This run uses the IHP SG13G2 PDK with a modified .lib file. The gates' delay, capacitance and power values were changed, so the results differ from those of the original IHP SG13G2. The other PDK files (.lef, .gds, wire RC) are unchanged.

$ cat config.mk
export PLATFORM = ihp-sg13g2
export DESIGN_NAME = mem_stage_access
export DESIGN_NICKNAME = d
export VERILOG_FILES = /design/src/rtl/mem_stage_access_pkg.sv /design/src/rtl/mem_stage_access_load_align.sv /design/src/rtl/mem_stage_access.sv
export SDC_FILE = /design/constraint.sdc
export NUM_CORES = 1
export LEC_CHECK = 0
export BUFFER_PORTS_ARGS = -buffer_cell sg13g2_buf_2
export CORE_ASPECT_RATIO = 1.75
export CORE_MARGIN = 35
export CORE_UTILIZATION = 45
export CTS_CLUSTER_DIAMETER = 80
export DETAILED_ROUTE_END_ITERATION = 10
export LIB_FILES = /design/modified/sg13g2_stdcell_typ_1p20V_25C.lib
export PLACE_DENSITY = 0.74
export SLEW_MARGIN = 5
export SYNTH_ARGS = -nofsm -noshare
export SYNTH_HDL_FRONTEND = slang
export SYNTH_HIERARCHICAL = 1
export SYNTH_SLANG_ARGS = --single-unit
$ cat constraint.sdc
create_clock -name clk_i -period 1.6 [get_ports clk_i]
set_input_delay 0.24 -clock clk_i [delete_from_list [all_inputs] [get_ports clk_i]]
set_output_delay 0.24 -clock clk_i [all_outputs]
set_load 0.02 [all_outputs]
$ cat src/rtl/mem_stage_access_pkg.sv
// Shared types and constants for the MEM-stage data-memory access controller.
package mem_stage_access_pkg;

    localparam logic [2:0] F3_B  = 3'b000;
    localparam logic [2:0] F3_H  = 3'b001;
    localparam logic [2:0] F3_W  = 3'b010;
    localparam logic [2:0] F3_BU = 3'b100;
    localparam logic [2:0] F3_HU = 3'b101;

    typedef enum logic [1:0] {
        S_IDLE = 2'd0,
        S_WAIT = 2'd1,
        S_RESP = 2'd2
    } state_e;

    localparam logic [3:0] BE_B0  = 4'b0001;
    localparam logic [3:0] BE_LO  = 4'b0011;
    localparam logic [3:0] BE_HI  = 4'b1100;
    localparam logic [3:0] BE_ALL = 4'b1111;

    // Unsigned load codes have no store counterpart, so they are illegal for stores.
    function automatic logic access_legal(input logic       is_store,
                                          input logic [2:0] f3,
                                          input logic [1:0] lo);
        logic ok;
        case (f3)
            F3_B:    ok = 1'b1;
            F3_H:    ok = ~lo[0];
            F3_W:    ok = (lo == 2'b00);
            F3_BU:   ok = ~is_store;
            F3_HU:   ok = ~is_store & ~lo[0];
            default: ok = 1'b0;
        endcase
        return ok;
    endfunction

endpackage

$ cat src/rtl/mem_stage_access_load_align.sv
// Selects the addressed byte/half of a read word, shifts it to bit 0 and
// sign- or zero-extends it according to funct3.
module mem_stage_access_load_align
    import mem_stage_access_pkg::*;
(
    input  logic [31:0] word_i,
    input  logic [1:0]  addr_lo_i,
    input  logic [2:0]  funct3_i,
    output logic [31:0] result_o
);

    logic [7:0]  byte_sel;
    logic [15:0] half_sel;

    always_comb begin
        case (addr_lo_i)
            2'b00:   byte_sel = word_i[7:0];
            2'b01:   byte_sel = word_i[15:8];
            2'b10:   byte_sel = word_i[23:16];
            default: byte_sel = word_i[31:24];
        endcase
        half_sel = addr_lo_i[1] ? word_i[31:16] : word_i[15:0];

        case (funct3_i)
            F3_B:    result_o = {{24{byte_sel[7]}}, byte_sel};
            F3_H:    result_o = {{16{half_sel[15]}}, half_sel};
            F3_BU:   result_o = {24'h0, byte_sel};
            F3_HU:   result_o = {16'h0, half_sel};
            default: result_o = word_i;
        endcase
    end

endmodule

$ cat src/rtl/mem_stage_access.sv
// MEM-stage data-memory access controller: turns EX/MEM loads/stores into a
// req/ack memory transaction and stalls the pipeline until it completes.
//
// state  | meaning
// S_IDLE | nothing outstanding; a legal access starts, an illegal one faults
// S_WAIT | request held on the memory port until ack or timeout
// S_RESP | load result / timeout reported for one cycle, pipeline released
module mem_stage_access
    import mem_stage_access_pkg::*;
#(
    parameter int unsigned TIMEOUT = 255
) (
    input  logic        clk_i,
    input  logic        rst_i,
    input  logic        MemRead_i,
    input  logic        MemWrite_i,
    input  logic [2:0]  funct3_i,
    input  logic [31:0] addr_i,
    input  logic [31:0] wdata_i,
    output logic        mem_req_o,
    output logic        mem_we_o,
    output logic [31:0] mem_addr_o,
    output logic [3:0]  mem_be_o,
    output logic [31:0] mem_wdata_o,
    input  logic        mem_ack_i,
    input  logic [31:0] mem_rdata_i,
    output logic        stall_o,
    output logic [31:0] rdata_o,
    output logic        rdata_valid_o,
    output logic        fault_o,
    output logic        timeout_o
);

    // Down-counter holds the remaining WAIT cycles after the current one.
    localparam int unsigned CNT_W = (TIMEOUT < 2) ? 1 : $clog2(TIMEOUT);

    state_e           state_q, state_d;
    logic [31:0]      addr_q, wdata_q, rdata_q;
    logic [31:0]      wdata_d, rdata_d;
    logic [3:0]       be_q, be_d;
    logic [2:0]       funct3_q;
    logic             we_q;
    logic [CNT_W-1:0] cnt_q;
    logic             fault_q, timeout_q, rdata_valid_q;
    logic             acc, legal, start, ack_hit, tmo_hit;

    assign acc     = MemRead_i | MemWrite_i;
    assign legal   = access_legal(MemWrite_i, funct3_i, addr_i[1:0]);
    assign start   = ~rst_i & acc & legal & (state_q == S_IDLE);
    assign ack_hit = (state_q == S_WAIT) & mem_ack_i;
    assign tmo_hit = (state_q == S_WAIT) & ~mem_ack_i & (cnt_q == '0);

    always_ff @(posedge clk_i) begin
        if (rst_i) begin
            state_q <= S_IDLE;
        end else begin
            state_q <= state_d;
        end
    end

    always_comb begin
        state_d = state_q;
        case (state_q)
            S_IDLE:  if (start) state_d = S_WAIT;
            S_WAIT:  if (ack_hit || tmo_hit) state_d = S_RESP;
            S_RESP:  state_d = S_IDLE;
            default: state_d = S_IDLE;
        endcase
    end

    always_comb begin
        mem_req_o = (state_q == S_WAIT);
        stall_o   = start | (state_q == S_WAIT);
    end

    always_comb begin
        be_d    = BE_ALL;
        wdata_d = wdata_i;
        if (MemWrite_i) begin
            case (funct3_i)
                F3_B: begin
                    be_d    = BE_B0 << addr_i[1:0];
                    wdata_d = {4{wdata_i[7:0]}};
                end
                F3_H: begin
                    be_d    = addr_i[1] ? BE_HI : BE_LO;
                    wdata_d = {2{wdata_i[15:0]}};
                end
                default: ;
            endcase
        end
    end

    mem_stage_access_load_align u_load_align (
        .word_i    (mem_rdata_i),
        .addr_lo_i (addr_q[1:0]),
        .funct3_i  (funct3_q),
        .result_o  (rdata_d)
    );

    always_ff @(posedge clk_i) begin
        if (rst_i) begin
            addr_q        <= '0;
            wdata_q       <= '0;
            be_q          <= '0;
            we_q          <= 1'b0;
            funct3_q      <= '0;
            cnt_q         <= '0;
            rdata_q       <= '0;
            fault_q       <= 1'b0;
            timeout_q     <= 1'b0;
            rdata_valid_q <= 1'b0;
        end else begin
            fault_q       <= (state_q == S_IDLE) & acc & ~legal;
            timeout_q     <= tmo_hit;
            rdata_valid_q <= ack_hit & ~we_q;
            if (start) begin
                addr_q   <= addr_i;
                wdata_q  <= wdata_d;
                be_q     <= be_d;
                we_q     <= MemWrite_i;
                funct3_q <= funct3_i;
                cnt_q    <= CNT_W'(TIMEOUT - 1);
            end else if (state_q == S_WAIT && cnt_q != '0) begin
                cnt_q <= cnt_q - 1'b1;
            end
            if (ack_hit && !we_q) begin
                rdata_q <= rdata_d;
            end else if (tmo_hit) begin
                rdata_q <= '0;
            end
        end
    end

    assign mem_we_o      = we_q;
    assign mem_addr_o    = {addr_q[31:2], 2'b00};
    assign mem_be_o      = be_q;
    assign mem_wdata_o   = wdata_q;
    assign rdata_o       = rdata_q;
    assign rdata_valid_o = rdata_valid_q;
    assign fault_o       = fault_q;
    assign timeout_o     = timeout_q;

endmodule

$ cat ihp-sg13g2_excerpts/config.mk
# Some lines of ihp-sg13g2/config.mk
# A value set with ?= is a default, which the design's own settings replace.
export DONT_USE_CELLS += \
sg13g2_lgcp_1 \
sg13g2_sighold \
sg13g2_slgcp_1 \
sg13g2_dfrbp_2
export IO_PLACER_V ?= Metal2
export IO_PLACER_H ?= Metal3
export CORE_MARGIN ?= 17.5
export PLACE_DENSITY ?= 0.65
export MIN_ROUTING_LAYER    ?= Metal2
export MAX_ROUTING_LAYER    ?= Metal5
$ cat ihp-sg13g2_excerpts/tech.lef
# Some lines of ihp-sg13g2/lef/sg13g2_tech.lef
LAYER Metal1
  TYPE ROUTING ;
  DIRECTION HORIZONTAL ;
  PITCH 0.42 ;
  WIDTH 0.16 ;
END Metal1
LAYER Metal2
  TYPE ROUTING ;
  DIRECTION VERTICAL ;
  PITCH 0.48 ;
  WIDTH 0.20 ;
END Metal2
LAYER Metal3
  TYPE ROUTING ;
  DIRECTION HORIZONTAL ;
  PITCH 0.42 ;
  WIDTH 0.20 ;
END Metal3
LAYER Metal4
  TYPE ROUTING ;
  DIRECTION VERTICAL ;
  PITCH 0.48 ;
  WIDTH 0.20 ;
END Metal4
LAYER Metal5
  TYPE ROUTING ;
  DIRECTION HORIZONTAL ;
  PITCH 0.42 ;
  WIDTH 0.20 ;
END Metal5
# Some lines of ihp-sg13g2/lef/sg13g2_stdcell.lef
SITE CoreSite
  CLASS CORE ;
  SIZE 0.48 BY 3.78 ;
END CoreSite
$ cat ihp-sg13g2_excerpts/setRC.tcl
# Some lines of ihp-sg13g2/setRC.tcl
# Resistance in kohm and capacitance in pF, per um of wire. Final timing uses extracted values instead.
set_layer_rc -layer Metal2 -resistance 2.53519E-03 -capacitance 1.69121E-04
set_layer_rc -layer Metal3 -resistance 1.54329E-03 -capacitance 1.82832E-04
set_layer_rc -layer Metal4 -resistance 6.31424E-04 -capacitance 1.66454E-04
set_layer_rc -layer Metal5 -resistance 6.84051E-04 -capacitance 8.57431E-05
set_wire_rc -signal -resistance 2.07259E-03 -capacitance 1.73072E-04
set_wire_rc -clock -resistance 2.48603E-03 -capacitance 1.44812E-04
$ cat ihp-sg13g2_excerpts/modified/cells.lib
/* modified .lib: these are not the original PDK's values */
/* Excerpt of the modified library that the flow read. Cells: for some kinds of gate, the type with
   the most instances after synthesis. Some cells of the worst setup path after synthesis are
   included. Delay tables are given for some arcs of that path, cut to the rows and columns near its
   slews and loads. Of an arc's conditions, only those that set its delay on the path are kept.
   Further tables are examples, with their first few index points only. Other cells, attributes and
   tables are omitted. */
/* /design/modified/sg13g2_stdcell_typ_1p20V_25C.lib (modified) */
library (sg13g2_stdcell_typ_1p20V_25C) {
  delay_model : table_lookup;
  capacitive_load_unit (1,pf);
  leakage_power_unit : "1pW";
  time_unit : "1ns";
  voltage_unit : "1V";
  input_threshold_pct_fall : 50;
  input_threshold_pct_rise : 50;
  nom_voltage : 1.2;
  output_threshold_pct_fall : 50;
  output_threshold_pct_rise : 50;
  slew_lower_threshold_pct_fall : 20;
  slew_lower_threshold_pct_rise : 20;
  slew_upper_threshold_pct_fall : 80;
  slew_upper_threshold_pct_rise : 80;
  power_lut_template (POWER_7x7ds1) {
    variable_1 : input_transition_time;
    variable_2 : total_output_net_capacitance;
  }
  lu_table_template (TIMING_DELAY_7x7ds1) {
    variable_1 : input_net_transition;
    variable_2 : total_output_net_capacitance;
  }
  power_lut_template (passive_POWER_7x1ds1) {
    variable_1 : input_transition_time;
  }
  cell (sg13g2_a21oi_1) {
    area : 9.072;
    cell_leakage_power : 151.11;
    pin (Y) {
      direction : "output";
      function : "!((A1*A2)+B1)";
      timing () {
        related_pin : "A2";
        timing_sense : negative_unate;
        timing_type : combinational;
        cell_fall (TIMING_DELAY_7x7ds1) {
          index_1 ("0.0186, 0.0966");
          index_2 ("0.001, 0.0234");
          values ( \
            "0.0590306, 0.186628", \
            "0.097909, 0.237037" \
          );
        }
      }
    }
    pin (A1) {
      direction : "input";
      capacitance : 0.00253169;
      rise_capacitance : 0.00250817;
      fall_capacitance : 0.00255521;
    }
    pin (A2) {
      direction : "input";
      capacitance : 0.00256157;
      rise_capacitance : 0.00260049;
      fall_capacitance : 0.00252265;
    }
    pin (B1) {
      direction : "input";
      capacitance : 0.00241776;
      rise_capacitance : 0.00247699;
      fall_capacitance : 0.00235854;
    }
  }
  cell (sg13g2_and2_1) {
    area : 9.072;
    cell_leakage_power : 235.313;
    pin (X) {
      direction : "output";
      function : "(A*B)";
      timing () {
        related_pin : "A";
        timing_sense : positive_unate;
        timing_type : combinational;
        cell_rise (TIMING_DELAY_7x7ds1) {
          index_1 ("0.0186, 0.0966");
          index_2 ("0.001, 0.0234, 0.039");
          values ( \
            "0.123313, 0.251253, 0.33254", \
            "0.183186, 0.312936, 0.394082" \
          );
        }
      }
    }
    pin (A) {
      direction : "input";
      capacitance : 0.00246628;
      rise_capacitance : 0.00246804;
      fall_capacitance : 0.00246452;
    }
    pin (B) {
      direction : "input";
      capacitance : 0.00246004;
      rise_capacitance : 0.00251181;
      fall_capacitance : 0.00240826;
    }
  }
  cell (sg13g2_buf_1) {
    area : 7.2576;
    cell_leakage_power : 200.777;
    pin (X) {
      direction : "output";
      function : "A";
    }
    pin (A) {
      direction : "input";
      capacitance : 0.00196915;
      rise_capacitance : 0.00199468;
      fall_capacitance : 0.00194362;
    }
  }
  cell (sg13g2_buf_8) {
    area : 23.5872;
    pin (X) {
      direction : "output";
      function : "A";
      timing () {
        related_pin : "A";
        timing_sense : positive_unate;
        timing_type : combinational;
        cell_rise (TIMING_DELAY_7x7ds1) {
          index_1 ("0.0186, 0.0966");
          index_2 ("0.001, 0.1872, 0.312");
          values ( \
            "0.0893926, 0.205938, 0.276125", \
            "0.149886, 0.268312, 0.338261" \
          );
        }
      }
    }
    pin (A) {
      direction : "input";
      capacitance : 0.00745223;
      rise_capacitance : 0.0075767;
      fall_capacitance : 0.00732777;
    }
  }
  cell (sg13g2_dfrbpq_1) {
    area : 48.9888;
    cell_leakage_power : 638.145;
    pin (Q) {
      direction : "output";
      function : "IQ";
      timing () {
        related_pin : "CLK";
        timing_sense : non_unate;
        timing_type : rising_edge;
        cell_rise (TIMING_DELAY_7x7ds1) {
          index_1 ("0.0186, 0.0966, 0.174");
          index_2 ("0.001, 0.0234");
          values ( \
            "0.226652, 0.321256", \
            "0.28113, 0.376568", \
            "0.31835, 0.413612" \
          );
        }
      }
    }
    pin (CLK) {
      direction : "input";
      capacitance : 0.00285277;
      rise_capacitance : 0.00305843;
      fall_capacitance : 0.00261283;
      internal_power () {
        rise_power (passive_POWER_7x1ds1) {
          index_1 ("0.0186, 0.0966, 0.174");
          values ( \
            "0.013698, 0.013219, 0.0132518" \
          );
        }
      }
    }
    pin (D) {
      direction : "input";
      capacitance : 0.00146221;
      rise_capacitance : 0.00145182;
      fall_capacitance : 0.00147261;
    }
    pin (RESET_B) {
      direction : "input";
      capacitance : 0.00523926;
      rise_capacitance : 0.00524949;
      fall_capacitance : 0.00523073;
    }
    ff (IQ,IQN) {
      clear : "RESET_B'";
      clocked_on : "CLK";
      next_state : "D";
    }
  }
  cell (sg13g2_inv_1) {
    area : 5.4432;
    cell_leakage_power : 129.787;
    pin (Y) {
      direction : "output";
      function : "!(A)";
      timing () {
        related_pin : "A";
        timing_sense : negative_unate;
        timing_type : combinational;
        cell_rise (TIMING_DELAY_7x7ds1) {
          index_1 ("0.0186, 0.0966");
          index_2 ("0.001, 0.0234");
          values ( \
            "0.0263228, 0.108668", \
            "0.0509868, 0.163045" \
          );
        }
      }
    }
    pin (A) {
      direction : "input";
      capacitance : 0.00301082;
      rise_capacitance : 0.00306516;
      fall_capacitance : 0.0029565;
    }
  }
  cell (sg13g2_mux2_1) {
    area : 18.144;
    cell_leakage_power : 302.997;
    pin (X) {
      direction : "output";
      function : "(!S*A0)+(S*A1)";
      timing () {
        related_pin : "S";
        timing_sense : negative_unate;
        timing_type : combinational;
        when : "(A0 * !A1)";
        cell_fall (TIMING_DELAY_7x7ds1) {
          index_1 ("0.0186, 0.0966, 0.174");
          index_2 ("0.001, 0.0234");
          values ( \
            "0.243948, 0.360244", \
            "0.302706, 0.418875", \
            "0.340148, 0.456109" \
          );
        }
      }
      internal_power () {
        related_pin : "S";
        rise_power (POWER_7x7ds1) {
          index_1 ("0.0186, 0.0966");
          index_2 ("0.001, 0.0234, 0.039");
          values ( \
            "0.0110737, 0.011538, 0.0115715", \
            "0.0109622, 0.011403, 0.0114743" \
          );
        }
      }
    }
    pin (A0) {
      direction : "input";
      capacitance : 0.00264152;
      rise_capacitance : 0.00268186;
      fall_capacitance : 0.00260118;
    }
    pin (A1) {
      direction : "input";
      capacitance : 0.00274038;
      rise_capacitance : 0.00278056;
      fall_capacitance : 0.0027002;
    }
    pin (S) {
      direction : "input";
      capacitance : 0.00479779;
      rise_capacitance : 0.00484176;
      fall_capacitance : 0.00475383;
    }
  }
  cell (sg13g2_nand2_1) {
    area : 7.2576;
    pin (Y) {
      direction : "output";
      function : "!(A*B)";
      timing () {
        related_pin : "A";
        timing_sense : negative_unate;
        timing_type : combinational;
        cell_rise (TIMING_DELAY_7x7ds1) {
          index_1 ("0.0186, 0.0966, 0.174");
          index_2 ("0.001, 0.0234");
          values ( \
            "0.025217, 0.0964149", \
            "0.0485132, 0.143759", \
            "0.060139, 0.181272" \
          );
        }
      }
    }
    pin (A) {
      direction : "input";
      capacitance : 0.00222217;
      rise_capacitance : 0.00225428;
      fall_capacitance : 0.00219005;
    }
    pin (B) {
      direction : "input";
      capacitance : 0.00229315;
      rise_capacitance : 0.00238394;
      fall_capacitance : 0.00220235;
    }
  }
  cell (sg13g2_nand3_1) {
    area : 9.072;
    cell_leakage_power : 176.985;
    pin (Y) {
      direction : "output";
      function : "!(A*B*C)";
    }
    pin (A) {
      direction : "input";
      capacitance : 0.00221742;
      rise_capacitance : 0.00224512;
      fall_capacitance : 0.00218973;
    }
    pin (B) {
      direction : "input";
      capacitance : 0.00231731;
      rise_capacitance : 0.00239848;
      fall_capacitance : 0.00223613;
    }
    pin (C) {
      direction : "input";
      capacitance : 0.00229396;
      rise_capacitance : 0.00238719;
      fall_capacitance : 0.00220073;
    }
  }
  cell (sg13g2_nor2b_1) {
    area : 9.072;
    cell_leakage_power : 186.269;
    pin (Y) {
      direction : "output";
      function : "!(A+!B_N)";
      timing () {
        related_pin : "A";
        timing_sense : negative_unate;
        timing_type : combinational;
        cell_rise (TIMING_DELAY_7x7ds1) {
          index_1 ("0.0186, 0.0966");
          index_2 ("0.001, 0.0234, 0.039");
          values ( \
            "0.0377945, 0.179854, 0.276334", \
            "0.0623319, 0.217595, 0.314198" \
          );
        }
      }
    }
    pin (A) {
      direction : "input";
      capacitance : 0.0026896;
      rise_capacitance : 0.00275759;
      fall_capacitance : 0.00262161;
    }
    pin (B_N) {
      direction : "input";
      capacitance : 0.00208466;
      rise_capacitance : 0.00211244;
      fall_capacitance : 0.00205688;
    }
  }
  cell (sg13g2_o21ai_1) {
    area : 9.072;
    cell_leakage_power : 135.505;
    pin (Y) {
      direction : "output";
      function : "!((A1+A2)*B1)";
      timing () {
        related_pin : "B1";
        timing_sense : negative_unate;
        timing_type : combinational;
        when : "(!A1 * A2)";
        cell_fall (TIMING_DELAY_7x7ds1) {
          index_1 ("0.0186, 0.0966");
          index_2 ("0.001, 0.0234");
          values ( \
            "0.0543479, 0.223249", \
            "0.0913473, 0.293531" \
          );
        }
      }
      internal_power () {
        related_pin : "B1";
        rise_power (POWER_7x7ds1) {
          index_1 ("0.0186, 0.0966");
          index_2 ("0.001, 0.0234");
          values ( \
            "0.00253743, 0.0033069", \
            "0.00230764, 0.00295326" \
          );
        }
      }
    }
    pin (A1) {
      direction : "input";
      capacitance : 0.00276467;
      rise_capacitance : 0.00284063;
      fall_capacitance : 0.00268871;
    }
    pin (A2) {
      direction : "input";
      capacitance : 0.00273929;
      rise_capacitance : 0.00289258;
      fall_capacitance : 0.002586;
    }
    pin (B1) {
      direction : "input";
      capacitance : 0.0026319;
      rise_capacitance : 0.00270569;
      fall_capacitance : 0.0025581;
    }
  }
  cell (sg13g2_or2_1) {
    area : 9.072;
    cell_leakage_power : 164.3;
    pin (X) {
      direction : "output";
      function : "(A+B)";
      timing () {
        related_pin : "B";
        timing_sense : positive_unate;
        timing_type : combinational;
        cell_rise (TIMING_DELAY_7x7ds1) {
          index_1 ("0.0966, 0.174, 0.3294");
          index_2 ("0.001, 0.0234");
          values ( \
            "0.14682, 0.259568", \
            "0.183248, 0.297429", \
            "0.233617, 0.353697" \
          );
        }
      }
    }
    pin (A) {
      direction : "input";
      capacitance : 0.00259219;
      rise_capacitance : 0.00258227;
      fall_capacitance : 0.0026021;
    }
    pin (B) {
      direction : "input";
      capacitance : 0.00241198;
      rise_capacitance : 0.00246641;
      fall_capacitance : 0.00235753;
    }
  }
  cell (sg13g2_tiehi) {
    area : 7.2576;
    cell_leakage_power : 121.358;
    pin (L_HI) {
      direction : "output";
      function : "1";
    }
  }
}
Results with the modified .lib:
======== After elaboration in Yosys (flattened, before gate mapping) ========
Cells that the tools add are included.
word-level totals
  output and inout port bits .............. 106
  register bits after elaboration ......... 117
  bits of input ports ..................... 104
  word-level logic and storage cells ...... 75
cells by class
  $add $sub $neg .......................... 1
  mux-type cells .......................... 16
  reductions and logical operators ........ 15
  bitwise gates (word level) .............. 18
  shifts and indexed selects .............. 1
  equal/unequal tests ..................... 12
operators by type and width
  kind                   count
  $pmux W32 S4           1
  $mux W32               3
  $pmux W32 S2           1
  $pmux W8 S3            1
  $mux W16               1
  $mux W8                2
  $eq A3 B3 Y1 const B   4
  $and A1 B1 Y1          10
  $logic_not A8 Y1       1
  $mux W4                2
  $pmux W4 S2            1
  $reduce_bool A8 Y1     1
  $sub A8 B1 Y8 const B  1
  $eq A3 B1 Y1 const B   2
  $logic_not A2 Y1       3
  $logic_not A3 Y1       2
  $not A1 Y1             6
  $pmux W1 S5            1
  $eq A2 B1 Y1 const B   2
  $mux W2                2
  $pmux W2 S2            1
  $reduce_bool A2 Y1     2
  $shl A1 B2 Y4 const A  1
  $eq A3 B2 Y1 const B   1
  other kinds (9)        11

======== Longest topological paths before layout ========
  depth after elaboration ................. 7
  mapped depth ............................ 9
  mapped depth without buffers ............ 6

======== Modules after synthesis ========
The synthesis kept the hierarchy.
modules (own cells, without submodules)
  module                       cells an instance  times used  area each (um2)  sequential area each (um2)
  mem_stage_access             624                1           10,768.4         5,731.7
  mem_stage_access_load_align  128                1           1,394.4          0.0

======== Worst setup path after synthesis ========
OpenSTA, ideal clock, no wires.
  path type ............................... flip-flop to flip-flop
  from .................................... register addr_q[0]
  to ...................................... register rdata_q[25] (netlist: rdata_o[25])
  data arrival time ....................... 1.553 ns
  library setup time ...................... 0.197 ns
  cell stages (with the launch flop) ...... 10
  slack ................................... -0.151 ns
  data required time ...................... 1.403 ns
  buffers on the path ..................... 3
  clock period less this slack ............ 1.751 ns
  path through ............................ dfrbpq_1 buf_16 mux2_1 a22oi_1 or2_1 buf_8 buf_16 o21ai_1 nand2_1 a21oi_1
between the ends
  longest elaborated chain between the ends .. 4
  elaborated cells between the ends (all ways) .. 6
  classes of those cells .................. 2 x eq/ne; 3 x mux; 1 x reduce/logical
ends and longest elaborated chain
  item                                        RTL line                           RTL
  start, declared                             mem_stage_access.sv:38             logic [31:0] addr_q, wdata_q, rdata_q;
  start signal, assigned                      mem_stage_access.sv:118            addr_q <= addr_i;
  $eq A2 B2 Y1, or another cell as far along  mem_stage_access_load_align.sv:16  case (addr_lo_i)
  $pmux W8 S3 *                               mem_stage_access_load_align.sv:16
  $pmux W32 S4 *                              mem_stage_access_load_align.sv:24  case (funct3_i)
  via rdata_d[25]                             mem_stage_access.sv:39             logic [31:0] wdata_d, rdata_d;
  $mux W32 *                                  mem_stage_access.sv:127            if (ack_hit && !we_q) begin
  end signal, assigned                        mem_stage_access.sv:128            rdata_q <= rdata_d;
  end, declared                               mem_stage_access.sv:38
The timed path passes the listed nets; every way through them passes the cells marked *.
A chain may end at the register's enable or synchronous reset.

======== Worst setup path after layout ========
  from .................................... register addr_q[0]
  to ...................................... register rdata_q[28] (netlist: rdata_o[28])
Same word-level chain as after synthesis.

======== Cells and area after synthesis, for the excerpt's cell types ========
instances and area
  cell type                      count  total area (um2)
  dfrbpq_1                       117    5,731.7
  o21ai_1                        74     671.3
  inv_1                          67     364.7
  buf_1                          58     420.9
  a21oi_1                        57     517.1
  nand3_1                        56     508.0
  mux2_1                         48     870.9
  nand2_1                        47     341.1
  nor2b_1                        36     326.6
  buf_8                          10     235.9
  or2_1                          6      54.4
  and2_1                         4      36.3
  tiehi                          1      7.3
  types not in the excerpt (23)  171    2,076.6
  all cells                      752    12,162.9

======== Worst setup path after synthesis, arc by arc ========
OpenSTA, ideal clock, no wires.
launch
  path type ............................... flip-flop to flip-flop
  clock arrival at the launching flip-flop .. 0.0000 ns
arc by arc
  cell type  pins    edges       input transition (ns)  fanout  load capacitance (pF)  cell delay (ns)
  dfrbpq_1   CLK->Q  rise->rise  0.0000                 2       0.0182                 0.2859
  buf_16     A->X    rise->rise  0.1203                 10      0.0429                 0.1754
  mux2_1     S->X    rise->fall  0.0468                 2       0.0050                 0.2857
  a22oi_1    B1->Y   fall->rise  0.0709                 2       0.0049                 0.1368
  or2_1      B->X    rise->rise  0.1183                 1       0.0076                 0.1903
  buf_8      A->X    rise->rise  0.0747                 5       0.0383                 0.1565
  buf_16     A->X    rise->rise  0.0556                 10      0.0271                 0.1264
  o21ai_1    B1->Y   rise->fall  0.0359                 1       0.0022                 0.0719
  nand2_1    A->Y    fall->rise  0.0865                 1       0.0026                 0.0521
  a21oi_1    A2->Y   rise->fall  0.0397                 1       0.0015                 0.0723
at the end point
  data arrival time ....................... 1.5533 ns
  data required time ...................... 1.4026 ns
  slack ................................... -0.1507 ns

Results with the modified .lib:
==> qor.txt <==
Layout area overhead - 48.2%
Metal4 Track Usage GR - 0.157%
Critical Path Source Type - flip-flop
Post-Syn Area - 12200 um2
Fin. max-slew vios - 0
Largest family of logic cells by synthesized area - simple AND/OR/NAND/NOR gates
Worst Hold Class - in2reg
Worst IR Drop VDD - 8.63 mV
Global routing usage on Metal2 - 21.2%
Die footprint - 55900 um2
First-pass GRT wire length - 50600 um
Starting Density - 46.4%
Final #Nets - 1340
Largest net degree at the start of global routing - 17
Share of layout cells above drive strength 1 - 29.5%
Storage cell area - 5740 um2
Pint - 9440 uW
Commonest non-fill, non-tap cell in the layout - buf_2
# IOs - 210
Total track usage - 8.31%
# DRC - 0
Max Clock Freq - 546 MHz
DR vias - 7062
Max clock buf depth - 3
Routability Congestion - 0.581
Final Worst Setup Slack - -0.233 ns
Placed Instances - 1125
Xor/xnor cell area share of the yosys netlist - 0%
WL Metal3 - 16100 um
Placed instance area - 14800 um2
Static leakage - 1.28 uW
Final hold viol count - 0
Comb pwr share - 13.0%
Antenna viol nets, final - 0
Worst Path Arrival - 2.23 ns
Time the worst path needs with I/O delays and setup - 1.83 ns
Syn. warnings - 4
Clock sink total - 117
Critical path capture point type - flip-flop
CP max FO - 7
NetSw - 1860 uW
Violated checks - max-fanout violations, negative setup slack
Wire length on Metal2 - 19100 um
RSZ-0062 raised after global routing - true
Tap Count - 0
Seq cells post-synth - 117
Row count - 56
Worst Setup SP - addr_q[0]$_SDFFE_PP0P_
Fillers - 1214
Wirelength per Cell - 29.9 um
Seq pwr share - 46.4%
Syn Inst Count - 752
Vias in the first global route - 6701
Max_slew headroom - 86.9%
Via/cell ratio - 5.67
Final period util - 115%
# H-tree levels - 5
Final HPWL from detailed placement - 27600 um
Area fraction in compound gates after synthesis - 12.6%
Number of DRC markers after the initial detailed-route iteration - 469
Gr ovfl total - 0
Clk pwr share - 40.6%
Die Y - 287 um
Routed wl Metal4 - 1990 um
Die width - 194 um
CTS tree - built
Hold Crit Start - mem_ack_i
CTS root buffer - buf_8
Fin cells - 1246
Global routing's busiest layer - Metal2
Diodes inserted - 0
CP Class - reg2reg
Clock Latency Late Sink - 0.61 ns
Multi-input gate area - 5050 um2
Port Buffers - 207
Sequential share of the synthesized area - 47.1%
Run status - complete, but fails checks
Routed WL - 37200 um
RR Startpoint - addr_q[0]$_SDFFE_PP0P_
Synth cell types - 36
Number of CTS-inserted buffers - 49
Worst-Margin Slew - 0.328 ns
Critical Path RT - 2.00 ns
Simple-gate portion of the synthesized area - 19.4%
Pwr Density - 627 nW/um2
Switching share of power - 16.5%
Pins over their fanout limit - 1
# Max-Cap Violations - 0
Clk_skew - 0.0167 ns
Worst-path clk slew - 0.04 ns
Initial antenna violation count - 0
Finished Cell Area - 18000 um2
Setup violators final - 40
Commonest non-fill, non-tap cells in the layout - buf_2, tiehi, dfrbpq_1, buf_1, inv_1
Synthesized area per cell - 16.2 um2
Detailed Routing Iterations Pass 1 - 4
Core footprint - 26200 um2
Metal3 Use GR - 12.7%
Mux contribution to synthesized area - 8.14%
==> cell usage after synthesis (all sizes together) <==
library cell    n  share of area, %
a21o            4              0.42
a21oi          58               4.4
a221oi          2              0.24
a22oi          23               2.1
and2            4              0.30
buf            96               9.5
dfrbpq        117                47
dlygate4sd2     1              0.12
inv            67               3.0
mux2           54               8.1
nand2          48               2.9
nand2b         13               1.0
nand3          56               4.2
nand3b         34               3.6
nand4           1             0.090
nor2           26               1.6
nor2b          37               2.8
nor3           15               1.1
nor4            8              0.81
o21ai          74               5.5
or2             7              0.54
or3             2              0.21
or4             3              0.36
tiehi           1             0.060
tielo           1             0.060
==> stage by stage <==
stage          setup TNS [ns]  hold WS [ns]  setup WS [ns]  total power (uW)  utilization (%)
4_1_cts                 -2.41        0.0350         -0.184             11100             66.3
5_1_grt                 -8.06        0.0337         -0.340             11600             68.8
6_report                -4.72        0.0589         -0.233             11300             68.8
3_3_place_gp           -14.03         0.405         -0.218              6440             56.6
2_1_floorplan           -2.13         0.386        -0.0950              6110                -
3_5_place_dp           -17.58         0.416         -0.297              6460             56.6
==> final cells by class <==
cell class / instances / share of cell area, %
repair buffers: 413 / 24.6
tie cells: 119 / 4.79
inverters: 67 / 2.03
clock inverters: 11 / 0.332
clock buffers: 50 / 8.39
flip-flops and latches: 117 / 31.8
multi-input cells: 469 / 28.0
==> sequential cells by signal, indices dropped and copies added (netlist names) <==
name and count:
funct3_q 3, cnt_q 8, timeout_o 1, mem_be_o 4
mem_we_o 1, rdata_valid_o 1, fault_o 1, rdata_o 32
addr_q 32, state_q 2, mem_wdata_o 32
==> critical path, cell delays in order, from the launching register on <==
cell	delay, ns
dfrbpq_2	0.30
mux2_1	0.33
a22oi_1	0.16
or2_2	0.32
buf_2	0.20
o21ai_1	0.13
nand2_1	0.10
a21oi_2	0.09
==> layer usage <==
layer   up-vias  part of all wire (%)
Metal5        -                     0
Metal2     3273                    51
Metal4        0                   5.3
Metal3      325                    43
Metal1     3464                     -
==> worst paths after layout <==
check | to | slack [ns] | depth (start not counted)
max | rdata_o[28]$_SDFFE_PP0P_ | -0.23 | 7
min | state_q[1]$_SDFFE_PP0P_ | 0.06 | 4
max reg2reg | rdata_o[28]$_SDFFE_PP0P_ | -0.23 | 7
min reg2reg | mem_be_o[0]$_SDFFE_PP0P_ | 0.43 | 2
==> cell families after synthesis <==
| group | count (synthesis) |
|---|---|
| AOI/OAI and AO/OA | 161 |
| buffers and inverters | 164 |
| DFF | 117 |
| muxes | 54 |
| other | 2 |
| and+or+nand+nor | 254 |
==> power groups by stage <==
stage | Sequential [uW] | Combinational (uW) | Clock [uW]
3_5_place_dp | 5300 | 1150 | 0
5_1_grt | 5250 | 1570 | 4790
4_1_cts | 5240 | 1290 | 4610
2_1_floorplan | 5340 | 776 | 0
6_report | 5250 | 1470 | 4590
3_3_place_gp | 5300 | 1140 | 0
==> timing repair <==
item,CTS,global route
resized for setup,44,69
setup buffers,7,20
endpoints found under the setup margin,57,99
endpoints found under the hold margin,39,0
pin swaps,29,29
hold buffers,39,0
(Power assumes the default switching activity.)
